[config.mk]
export PLATFORM = ihp-sg13g2
export DESIGN_NAME = seq_serial_rx
export DESIGN_NICKNAME = d
export VERILOG_FILES = /design/src/rtl/seq_serial_rx.sv
export SDC_FILE = /design/constraint.sdc
export NUM_CORES = 1
export LEC_CHECK = 0
export BUFFER_PORTS_ARGS = -buffer_cell sg13g2_buf_4
export CORE_UTILIZATION = 56
export CTS_CLUSTER_SIZE = 6
export DETAILED_ROUTE_END_ITERATION = 8
export GPL_TIMING_DRIVEN = 0
export PLACE_DENSITY = 0.87
export SLEW_MARGIN = 10
export SYNTH_ARGS = -nofsm -noshare
export SYNTH_HDL_FRONTEND = slang
export SYNTH_SLANG_ARGS = --single-unit
[constraint.sdc]
create_clock -name clk -period 1.37 [get_ports clk]
set_input_delay 0.0685 -clock clk [delete_from_list [all_inputs] [get_ports clk]]
set_output_delay 0.0685 -clock clk [all_outputs]
set_load 0.01 [all_outputs]
[src/rtl/seq_serial_rx.sv]
// seq_serial_rx: oversampling serial frame receiver (start/data/[parity]/stop) feeding a valid/ready output register.
// Define SEQ_SERIAL_RX_PARITY_EN to compile in the even-parity bit after the data bits.
module seq_serial_rx #(
    parameter int DIV    = 4,
    parameter int DATA_W = 8
) (
    input  logic              clk,
    input  logic              rst,
    input  logic              rx_in,
    input  logic              ready,
    output logic [DATA_W-1:0] data_out,
    output logic              valid,
    output logic              frame_err,
    output logic              parity_err,
    output logic              overrun
);
    localparam int CNT_W = $clog2(DIV);
    localparam int IDX_W = (DATA_W > 1) ? $clog2(DATA_W) : 1;
    localparam logic [CNT_W-1:0] HALF_END = CNT_W'(DIV / 2 - 1);
    localparam logic [CNT_W-1:0] BIT_END  = CNT_W'(DIV - 1);
    localparam logic [IDX_W-1:0] LAST_IDX = IDX_W'(DATA_W - 1);

    typedef enum logic [2:0] {
        IDLE,
        START,
        DATA,
`ifdef SEQ_SERIAL_RX_PARITY_EN
        PARITY,
`endif
        STOP,
        BREAK
    } state_t;

    state_t            state_q, state_d;
    logic [CNT_W-1:0]  cnt_q, cnt_d;
    logic [IDX_W-1:0]  idx_q, idx_d;
    logic [DATA_W-1:0] shreg_q, shreg_d;
    logic              done_q, done_d;
    logic              stop_q, stop_d;
    logic [1:0]        sync_q;
    logic              rx_s;
    logic              load;

    assign rx_s = sync_q[1];

    always_ff @(posedge clk or posedge rst) begin
        if (rst) sync_q <= 2'b11;
        else     sync_q <= {sync_q[0], rx_in};
    end

`ifdef SEQ_SERIAL_RX_PARITY_EN
    logic par_q, par_d;
`endif

    always_ff @(posedge clk or posedge rst) begin
        if (rst) begin
            state_q <= IDLE;
            cnt_q   <= '0;
            idx_q   <= '0;
            shreg_q <= '0;
            done_q  <= 1'b0;
            stop_q  <= 1'b0;
`ifdef SEQ_SERIAL_RX_PARITY_EN
            par_q   <= 1'b0;
`endif
        end else begin
            state_q <= state_d;
            cnt_q   <= cnt_d;
            idx_q   <= idx_d;
            shreg_q <= shreg_d;
            done_q  <= done_d;
            stop_q  <= stop_d;
`ifdef SEQ_SERIAL_RX_PARITY_EN
            par_q   <= par_d;
`endif
        end
    end

    always_comb begin
        state_d = state_q;
        cnt_d   = cnt_q;
        idx_d   = idx_q;
        shreg_d = shreg_q;
        done_d  = 1'b0;
        stop_d  = stop_q;
`ifdef SEQ_SERIAL_RX_PARITY_EN
        par_d   = par_q;
`endif
        case (state_q)
            IDLE: begin
                if (!rx_s) begin
                    state_d = START;
                    cnt_d   = '0;
                end
            end
            START: begin
                // Half a bit in: a line that is high again was only a glitch.
                if (cnt_q == HALF_END) begin
                    cnt_d = '0;
                    if (rx_s) state_d = IDLE;
                    else begin
                        state_d = DATA;
                        idx_d   = '0;
                    end
                end else cnt_d = cnt_q + CNT_W'(1);
            end
            DATA: begin
                if (cnt_q == BIT_END) begin
                    cnt_d          = '0;
                    shreg_d[idx_q] = rx_s;
                    if (idx_q == LAST_IDX) begin
`ifdef SEQ_SERIAL_RX_PARITY_EN
                        state_d = PARITY;
`else
                        state_d = STOP;
`endif
                    end else idx_d = idx_q + IDX_W'(1);
                end else cnt_d = cnt_q + CNT_W'(1);
            end
`ifdef SEQ_SERIAL_RX_PARITY_EN
            PARITY: begin
                if (cnt_q == BIT_END) begin
                    cnt_d   = '0;
                    par_d   = (^shreg_q) ^ rx_s;
                    state_d = STOP;
                end else cnt_d = cnt_q + CNT_W'(1);
            end
`endif
            STOP: begin
                if (cnt_q == BIT_END) begin
                    cnt_d   = '0;
                    done_d  = 1'b1;
                    stop_d  = rx_s;
                    state_d = rx_s ? IDLE : BREAK;
                end else cnt_d = cnt_q + CNT_W'(1);
            end
            BREAK: begin
                if (rx_s) state_d = IDLE;
            end
            default: state_d = IDLE;
        endcase
    end

    // shreg_q stays stable for a full bit after the stop sample, so the output stage reads it one edge later.
    assign load = done_q && (!valid || ready);

    always_ff @(posedge clk or posedge rst) begin
        if (rst) begin
            data_out  <= '0;
            valid     <= 1'b0;
            frame_err <= 1'b0;
            overrun   <= 1'b0;
        end else begin
            overrun <= done_q && valid && !ready;
            if (valid && ready) valid <= 1'b0;
            if (load) begin
                data_out  <= shreg_q;
                frame_err <= !stop_q;
                valid     <= 1'b1;
            end
        end
    end

`ifdef SEQ_SERIAL_RX_PARITY_EN
    always_ff @(posedge clk or posedge rst) begin
        if (rst)       parity_err <= 1'b0;
        else if (load) parity_err <= par_q;
    end
`else
    assign parity_err = 1'b0;
`endif

endmodule
==> impl_metrics.tcl, run 1 <==
set metrics [dict create \
    status "finished clean" \
    dp_hpwl_mm 2.80 \
    hp-start "ready" \
    final_cell_mix "31 x dfrbpq_1, 16 x mux2_1, 15 x buf_1" \
    syn_area_mm2 0.00251 \
    io_pins 16 \
    r2r_setup_slack_ns 0.12 \
    rsz0062_at_grt "false" \
    finalSetupTns_ns 0 \
    peakVddDrop_mv 3.64 \
    wl_mm 3.79 \
    synth_top_area_cell "dfrbpq_1" \
    place_ws_ns 0.00242 \
    p_int_mw 1.91 \
    yosysUniqueCellTypes 23 \
    layout.nets 169 \
    grt_pass1_vias 1025 \
    ys_seq_area_share_pct 60.4 \
    critical_path_class "flip-flop to flip-flop" \
    htreeDepth 3 \
    antenna_found_initial 0 \
    wl_per_cell_um 23.1 \
    via_count 1025 \
    grt_pass1_wl_mm 6.36 \
    dieArea_mm2 0.0104 \
    grt_overflow 0 \
    maxSlewViolCount 0 \
    diodes 0 \
    layout-drive-gt1-share_pct 18.9 \
    clock_skew_ns 0.00599 \
    gp_congestion 0.467 \
    clock_path_buffers 2 \
    worstPathArrival_ns 1.37 \
    die-width_um 102 \
    clockPowerShare_pct 12.9 \
    swShare_pct 22.6 \
    io_buffer_count 14 \
    hold_path_depth 3 \
    timing.fmax_ghz 0.800 \
    maxCapViolCount 0 \
    worst-endpoint-required_ns 1.48 \
    start_util_pct 58.6 \
    n_tap_cell 0 \
    startpoint "state_q[1]$_DFFE_PP0P_" \
    clk_latency_ns 0.22 \
    tightestPinTransition_ns 0.227 \
    start_kind "flip-flop" \
    pwr-share-seq_pct 62.0 \
    r2r_end "shreg_q[7]$_DFFE_PP0P_" \
    critPathCaptureType "flip-flop" \
    final_common_cell "dfrbpq_1" \
    syn_inst 124 \
    synth_area_per_cell_um2 20.3 \
    hp-class "primary input to flip-flop" \
    postRouteAntennaNets 0 \
    multi_input_area_um2 869 \
    synth_top_area_share_pct 60.4 \
    dieHeight_um 102 \
    syn_nets 128 \
    synth_seq_cells 31 \
    clock-sinks 31 \
    comb_power_share_pct 25.1 \
    cts_tree "built" \
    cts_made_buffers 9 \
    synth-warning-count 1 \
    num_rows 17 \
    cts-root-buf "buf_2" \
    leakagePower_nw 110 \
    grt_max_degree 9 \
    syn_to_final_growth_pct 16.9 \
    finalCriticalPeriod_ns 1.25 \
    p_sw_mw 0.558 \
    register_area_mm2 0.00152 \
    drtPass1Iterations 4 \
    hold_viol 0 \
    rr_worst_depth 8 \
    track_usage_pct 5.61 \
    core_mm2 0.00429 \
    crit_fanout 8 \
    drcViolationCount 0 \
    drv_fanout 0 \
    fin_crit_sh_pct 91.3 \
    synth_area_leaders "dfrbpq_1 60%, mux2_1 12%, nor2_1 4.0%, o21ai_1 3.2%, nand2_1 2.0%" \
    timing.rr.start "state_q[1]$_DFFE_PP0P_" \
    slew_headroom_pct 90.9 \
    avgViaCountPerCell 6.25 \
    fillers 166 \
    setup_viol_count_final 0 \
    clk_pin_slew_ns 0.05 \
    pwr_density_cell_mw_per_mm2 841 \
    drt-initial-drc-count 90 \
    fin_ws_ns 0.119 \
    min_to "overrun$_DFF_PP0_" \
]
==> critical path, cell delays in order, from the launching register on <==
cell and delay, ns:
dfrbpq_1 0.20, buf_8 0.08, buf_2 0.11, nor2b_2 0.16, nand4_1 0.16, buf_1 0.10, buf_1 0.08, nor2_1 0.08
mux2_1 0.17
==> cell usage after synthesis (all sizes together) <==
| cell | n |
|---|---|
| dfrbpq | 31 |
| mux2 | 16 |
| nor2 | 14 |
| o21ai | 9 |
| inv | 8 |
| nand2 | 7 |
| buf | 6 |
| nor2b | 5 |
| nand3 | 4 |
| a21o | 3 |
| a21oi | 3 |
| a22oi | 3 |
| nand2b | 3 |
| nor3 | 3 |
| a221oi | 2 |
| nand4 | 2 |
| xnor2 | 2 |
| and2 | 1 |
| and4 | 1 |
| tielo | 1 |
==> per-stage QoR <==
step / util (%) / cell area, µm² / power, mW / std cells / hold slack [ns]
detailed placement: 65.2 / 2800 / 2.15 / 149 / 0.189
floorplan: - / 2510 / 1.97 / 124 / 0.119
global route: 68.5 / 2940 / 2.58 / 164 / 0.0615
CTS: 68.2 / 2920 / 2.47 / 163 / 0.0691
finish: 68.5 / 2940 / 2.47 / 164 / 0.0774
global placement: 63.4 / 2720 / 2.09 / 138 / 0.187
==> per-layer routing <==
layer	wire length (µm)	up-vias	part of all wire (%)	global-route usage (%)
Metal3	1530	42	40	7.64
Metal2	2030	455	54	15.9
Metal4	217	2	5.7	0.0938
Metal5	8	-	0.21	0
Metal1	-	526	-	-
==> power groups by stage <==
| stage | sequential, mW | combinational, mW | clock (mW) |
|---|---|---|---|
| finish | 1.53 | 0.621 | 0.319 |
| global route | 1.54 | 0.681 | 0.363 |
| CTS | 1.53 | 0.610 | 0.326 |
| detailed placement | 1.55 | 0.601 | 0 |
| global placement | 1.56 | 0.531 | 0 |
| floorplan | 1.55 | 0.415 | 0 |
==> cells by family after synthesis <==
| kind of cell | count (synthesis) | synth area share (%) |
|---|---|---|
| AND/OR/NAND/NOR | 40 | 13.4 |
| flip-flops | 31 | 60.4 |
| AO/OA/AOI/OAI | 20 | 8.30 |
| multiplexers | 16 | 11.6 |
| buffers and inverters | 14 | 4.84 |
| XOR/XNOR | 2 | 1.16 |
| other | 1 | 0.289 |
==> sequential cells by signal, indices dropped and copies added, names as in the netlist, 2 cells and up <==
signal,cells
shreg_q,8
cnt_q,2
state_q,3
idx_q,3
data_out,8
sync_q,2
==> worst max path at each step <==
stage / end / slack [ns]
finish: shreg_q[7]$_DFFE_PP0P_ / 0.12
CTS: shreg_q[4]$_DFFE_PP0P_ / 0.06
global placement: shreg_q[1]$_DFFE_PP0P_ / 0.15
detailed placement: shreg_q[0]$_DFFE_PP0P_ / 0.002
floorplan: shreg_q[1]$_DFFE_PP0P_ / 0.30
global route: shreg_q[1]$_DFFE_PP0P_ / 0.004
==> area by class of cell <==
cell class | instances | share of cell area, %
multi-input cells | 78 | 29.6
repair buffers | 30 | 11.4
tie cells | 1 | 0.247
inverters | 8 | 1.48
clock inverters | 1 | 0.185
clock buffers | 9 | 2.78
flip-flops and latches | 31 | 51.7
plain buffers | 6 | 2.66
==> timing repair <==
item	4_1_cts	5_1_grt
hold buffers	1	0
setup buffers	3	1
hold endpoints to repair	1	0
pin swaps	2	1
gates resized for setup	0	2
endpoints found under the setup margin	3	6
No activity file was read; power rests on OpenSTA's default activity.
==> run 2: changes to the inputs <==
==> constraint.sdc (replaced) <==
create_clock -name clk -period 1.37 [get_ports clk]
set_input_delay 0 -clock clk [delete_from_list [all_inputs] [get_ports clk]]
set_output_delay 0 -clock clk [all_outputs]
set_load 0.01 [all_outputs]
==> impl_metrics.tcl, run 2 (same netlist as run 1, synthesis figures left out) <==
set metrics [dict create \
    clock-sinks 31 \
    crit_fanout 8 \
    via_count 1035 \
    final_cell_mix "31 x dfrbpq_1, 16 x mux2_1, 15 x buf_1" \
    layout.nets 170 \
    io_buffer_count 14 \
    dieArea_mm2 0.0104 \
    die-width_um 102 \
    hp-class "primary input to asynchronous set/reset pin" \
    diodes 0 \
    grt_pass1_wl_mm 6.36 \
    critPathCaptureType "flip-flop" \
    postRouteAntennaNets 0 \
    worst-endpoint-required_ns 1.49 \
    cts-root-buf "buf_2" \
    drt-initial-drc-count 92 \
    dp_cells 149 \
    clk_pin_slew_ns 0.05 \
    clk_latency_ns 0.23 \
    p_sw_mw 0.561 \
    fin_cells 165 \
    drcViolationCount 0 \
    finalSetupTns_ns 0 \
    grt_overflow 0 \
    timing.fmax_ghz 0.798 \
    hold_viol 0 \
    stdcell_area_mm2 0.00295 \
    setup_viol_count_final 0 \
    pwr-share-seq_pct 61.9 \
    core_mm2 0.00429 \
    comb_power_share_pct 25.2 \
    num_rows 17 \
    reg.largest.list "data_out (8), shreg_q (8)" \
    cts_tree "built" \
    clock_skew_ns 0.00625 \
    clock_path_buffers 2 \
    grt_max_degree 9 \
    antenna_found_initial 0 \
    tightestPinTransition_ns 0.231 \
    worstPathArrival_ns 1.37 \
    leakagePower_nw 110 \
    slew_headroom_pct 90.8 \
    postPlaceCellArea_mm2 0.00280 \
    io_pins 16 \
    track_usage_pct 5.61 \
    peakVddDrop_mv 3.64 \
    gp_congestion 0.467 \
    final_common_cell "dfrbpq_1" \
    dp_hpwl_mm 2.80 \
    swShare_pct 22.7 \
    n_tap_cell 0 \
    clockPowerShare_pct 12.9 \
    drtPass1Iterations 4 \
    fin_crit_sh_pct 91.5 \
    pwr_density_cell_mw_per_mm2 838 \
    maxSlewViolCount 0 \
    start_util_pct 58.6 \
    wl_mm 3.82 \
    htreeDepth 3 \
    layout-drive-gt1-share_pct 18.8 \
    maxCapViolCount 0 \
    grt_pass1_vias 1025 \
    cts_made_buffers 9 \
    start_kind "flip-flop" \
    p_int_mw 1.91 \
    wl_per_cell_um 23.1 \
    dieHeight_um 102 \
    drv_fanout 0 \
    avgViaCountPerCell 6.27 \
    fillers 166 \
    critical_path_class "flip-flop to flip-flop" \
    rsz0062_at_grt "false" \
    syn_to_final_growth_pct 17.5 \
    status "finished clean" \
    finalCriticalPeriod_ns 1.25 \
]
run 2: metal layers:
layer,track usage [%],up-vias,wire length (µm)
Metal1,-,528,-
Metal2,15.9,463,2060
Metal3,7.64,44,1540
Metal4,0.0938,0,221
Metal5,0,-,0
run 2: final timing paths:
| path | from | endpoint | slack, ns | cells past startpoint |
|---|---|---|---|---|
| setup / recovery | state_q[1]$_DFFE_PP0P_ | shreg_q[7]$_DFFE_PP0P_ | 0.12 | 8 |
| hold / removal | rst | shreg_q[0]$_DFFE_PP0P_ | 0.10 | 3 |
| setup reg to reg | state_q[1]$_DFFE_PP0P_ | shreg_q[7]$_DFFE_PP0P_ | 0.12 | 8 |
| hold reg to reg | sync_q[0]$_DFF_PP1_ | sync_q[1]$_DFF_PP1_ | 0.20 | 0 |
| max in group asynchronous | rst | shreg_q[4]$_DFFE_PP0P_ | 0.73 | 5 |
| min in group clk | sync_q[0]$_DFF_PP1_ | sync_q[1]$_DFF_PP1_ | 0.20 | 0 |
run 2: timing repair:
action | CTS | global route
gates resized for setup | 0 | 2
gates cloned | 0 | 0
hold endpoints to repair | 1 | 1
hold buffers | 1 | 1
setup buffers | 3 | 1
pin swaps | 2 | 1
setup endpoints to repair | 3 | 6
run 2: metrics by stage:
step	hold slack [ns]	setup WS (ns)	total power [mW]	util, %
final	0.101	0.117	2.47	68.9
after global routing	0.0995	0.00365	2.59	68.9
after CTS	0.000650	0.0618	2.47	68.2
after detailed placement	0.124	0.00242	2.15	65.2
after global placement	0.122	0.149	2.09	63.4
after floorplan	0.0508	0.303	1.97	-
run 2: final cells by class:
class                      count  area (µm²)  share of cell area (%)
clock buffer                   9        81.6                    2.76
inverter                       8        43.5                    1.47
tie                            1        7.26                   0.246
sequential                    31        1520                    51.4
timing repair buffer          31         350                    11.9
buffer                         6        78.0                    2.64
multi-input combinational     78         869                    29.4
clock inverter                 1        5.44                   0.184
run 2: power groups by stage:
stage	sequential (mW)	combinational (mW)	clock [mW]
2_1_floorplan	1.55	0.415	0
3_3_place_gp	1.56	0.531	0
3_5_place_dp	1.55	0.601	0
4_1_cts	1.53	0.610	0.326
5_1_grt	1.54	0.682	0.363
6_report	1.53	0.625	0.319
run 2: worst max-delay path, stage by stage, from the launching register on:
cell and delay [ns]:
dfrbpq_1 0.20, buf_8 0.08, buf_2 0.12, nor2b_2 0.16
nand4_1 0.16, buf_1 0.10, buf_1 0.08, nor2_1 0.08
mux2_1 0.17
==> run 3: changes to the inputs <==
--- a/config.mk
+++ b/config.mk
@@ -5,12 +5,13 @@
 export SDC_FILE = /design/constraint.sdc
 export NUM_CORES = 1
 export LEC_CHECK = 0
-export BUFFER_PORTS_ARGS = -buffer_cell sg13g2_buf_4
+export BUFFER_PORTS_ARGS = -buffer_cell sg13g2_buf_2
 export CORE_UTILIZATION = 56
 export CTS_CLUSTER_SIZE = 6
 export DETAILED_ROUTE_END_ITERATION = 8
 export GPL_TIMING_DRIVEN = 0
 export PLACE_DENSITY = 0.87
+export SKIP_LAST_GASP = 1
 export SLEW_MARGIN = 10
 export SYNTH_ARGS = -nofsm -noshare
 export SYNTH_HDL_FRONTEND = slang
==> constraint.sdc (replaced) <==
create_clock -name clk -period 1.37 [get_ports clk]
set_input_delay 0.0685 -clock clk [delete_from_list [all_inputs] [get_ports clk]]
set_output_delay 0.0685 -clock clk [all_outputs]
set_load 0.01 [all_outputs]
==> impl_metrics.tcl, run 3 (same netlist as run 1, synthesis figures left out) <==
set metrics [dict create \
    pwr_density_cell_mw_per_mm2 862 \
    grt_overflow 0 \
    rr_worst_depth 7 \
    crit_fanout 8 \
    rsz0062_at_grt "true" \
    num_rows 17 \
    diodes 0 \
    final_cell_mix "31 x dfrbpq_1, 25 x buf_2, 16 x buf_1, 16 x mux2_1, 14 x nor2_1" \
    dieHeight_um 102 \
    dp_cells 149 \
    timing.fmax_ghz 0.749 \
    track_usage_pct 5.88 \
    timing.rr.start "state_q[1]$_DFFE_PP0P_" \
    drt-initial-drc-count 102 \
    layout.nets 169 \
    htreeDepth 3 \
    worstPathArrival_ns 1.45 \
    wl_per_cell_um 24.3 \
    leakagePower_nw 111 \
    critPathCaptureType "flip-flop" \
    syn_to_final_growth_pct 14.0 \
    tightestPinTransition_ns 0.230 \
    dieArea_mm2 0.0104 \
    critical_path_class "flip-flop to flip-flop" \
    status "finished clean" \
    reg.largest.list "data_out (8), shreg_q (8)" \
    cts_made_buffers 9 \
    io_buffer_count 14 \
    finalCriticalPeriod_ns 1.33 \
    peakVddDrop_mv 3.97 \
    start_kind "flip-flop" \
    clock_path_buffers 2 \
    grt_max_degree 9 \
    io_pins 16 \
    worst-endpoint-required_ns 1.48 \
    fin_cells 164 \
    wl_metal3_mm 1.64 \
    postRouteAntennaNets 0 \
    final_common_cell "dfrbpq_1" \
    r2r_end "shreg_q[3]$_DFFE_PP0P_" \
    r2r_setup_slack_ns 0.04 \
    maxCapViolCount 0 \
    via_count 1061 \
    slew_headroom_pct 90.8 \
    hp-class "primary input to flip-flop" \
    hp-start "ready" \
    cts_tree "built" \
    wl_metal2_mm 2.05 \
    drcViolationCount 0 \
    die-width_um 102 \
    grt_pass1_vias 1025 \
    fillers 176 \
    min_to "overrun$_DFF_PP0_" \
    total_power_mw 2.47 \
    grt_pass1_wl_mm 6.54 \
    maxSlewViolCount 0 \
    gp_congestion 0.468 \
    clk_latency_ns 0.24 \
    drtPass1Iterations 4 \
    antenna_found_initial 0 \
    core_mm2 0.00429 \
    avgViaCountPerCell 6.47 \
    dp_hpwl_mm 2.92 \
    finalSetupTns_ns 0 \
    start_util_pct 58.6 \
    cts-root-buf "buf_2" \
    holdWs_ns 0.0550 \
    n_tap_cell 0 \
    fin_crit_sh_pct 97.4 \
    drv_fanout 0 \
    clock-sinks 31 \
    clock_skew_ns 0.0143 \
    clk_pin_slew_ns 0.05 \
    dr_wl_metal4_um 291 \
    wl_mm 3.98 \
    hold_path_depth 3 \
    setup_viol_count_final 0 \
    layout-drive-gt1-share_pct 18.3 \
    hold_viol 0 \
]
-- run 3: cell count changes in the layout (fill, tap and decap cells not counted) --
cell	change
buf_1	+1
buf_4	-13
dlygate4sd3_1	-1
buf_2	+12
-- run 3: cell type report --
class / count / area [µm²] / area share [%]
Inverter: 8 / 43.5 / 1.52
Buffer: 6 / 78.0 / 2.72
Timing Repair Buffer: 30 / 261 / 9.12
Tie cell: 1 / 7.26 / 0.253
Sequential cell: 31 / 1520 / 53.0
Clock buffer: 9 / 81.6 / 2.85
Clock inverter: 1 / 5.44 / 0.190
Multi-Input combinational cell: 78 / 869 / 30.3
-- run 3: where the power goes --
part           internal (mW)  switching (mW)  total [mW]
Clock                  0.131           0.191       0.322
Combinational          0.292           0.323       0.615
Sequential              1.47          0.0669        1.53
-- run 3: critical path, cell delays in order, from the launching register on --
cell and delay [ns]:
dfrbpq_1 0.20, buf_8 0.08, buf_1 0.16, nor2b_2 0.19
nand4_1 0.14, buf_4 0.12, nor2_1 0.14, mux2_1 0.20
-- run 3: worst max path at each step --
stage | from | end | slack [ns] | depth (start not counted)
after global placement | cnt_q[0]$_DFFE_PP0P_ | shreg_q[1]$_DFFE_PP0P_ | 0.15 | 4
after CTS | state_q[1]$_DFFE_PP0P_ | shreg_q[3]$_DFFE_PP0P_ | 0.01 | 6
after detailed placement | state_q[1]$_DFFE_PP0P_ | shreg_q[0]$_DFFE_PP0P_ | -0.005 | 6
final | state_q[1]$_DFFE_PP0P_ | shreg_q[3]$_DFFE_PP0P_ | 0.04 | 7
after floorplan | cnt_q[0]$_DFFE_PP0P_ | shreg_q[1]$_DFFE_PP0P_ | 0.30 | 4
after global routing | state_q[1]$_DFFE_PP0P_ | shreg_q[3]$_DFFE_PP0P_ | -0.03 | 7
-- run 3: timing repair --
item | 4_1_cts | 5_1_grt
resized for setup | 0 | 1
pin swaps | 1 | 1
endpoints found under the hold margin | 1 | 0
setup endpoints to repair | 1 | 9
hold buffers | 1 | 0
setup buffers | 2 | 2
-- run 3: per-stage QoR --
step           cell area, µm²  utilization (%)  setup WS (ns)
2_1_floorplan            2510                -          0.303
3_3_place_gp             2640             61.6          0.148
3_5_place_dp             2720             63.4       -0.00542
4_1_cts                  2840             66.2         0.0144
5_1_grt                  2860             66.8        -0.0259
6_report                 2860             66.8         0.0356
-- run 3: metal layers --
metal	GRT usage [%]	vias up	part of all wire, %
Metal1	-	529	-
Metal5	0	-	0
Metal4	0.375	0	7.3
Metal2	16.1	477	52
Metal3	8.19	55	41
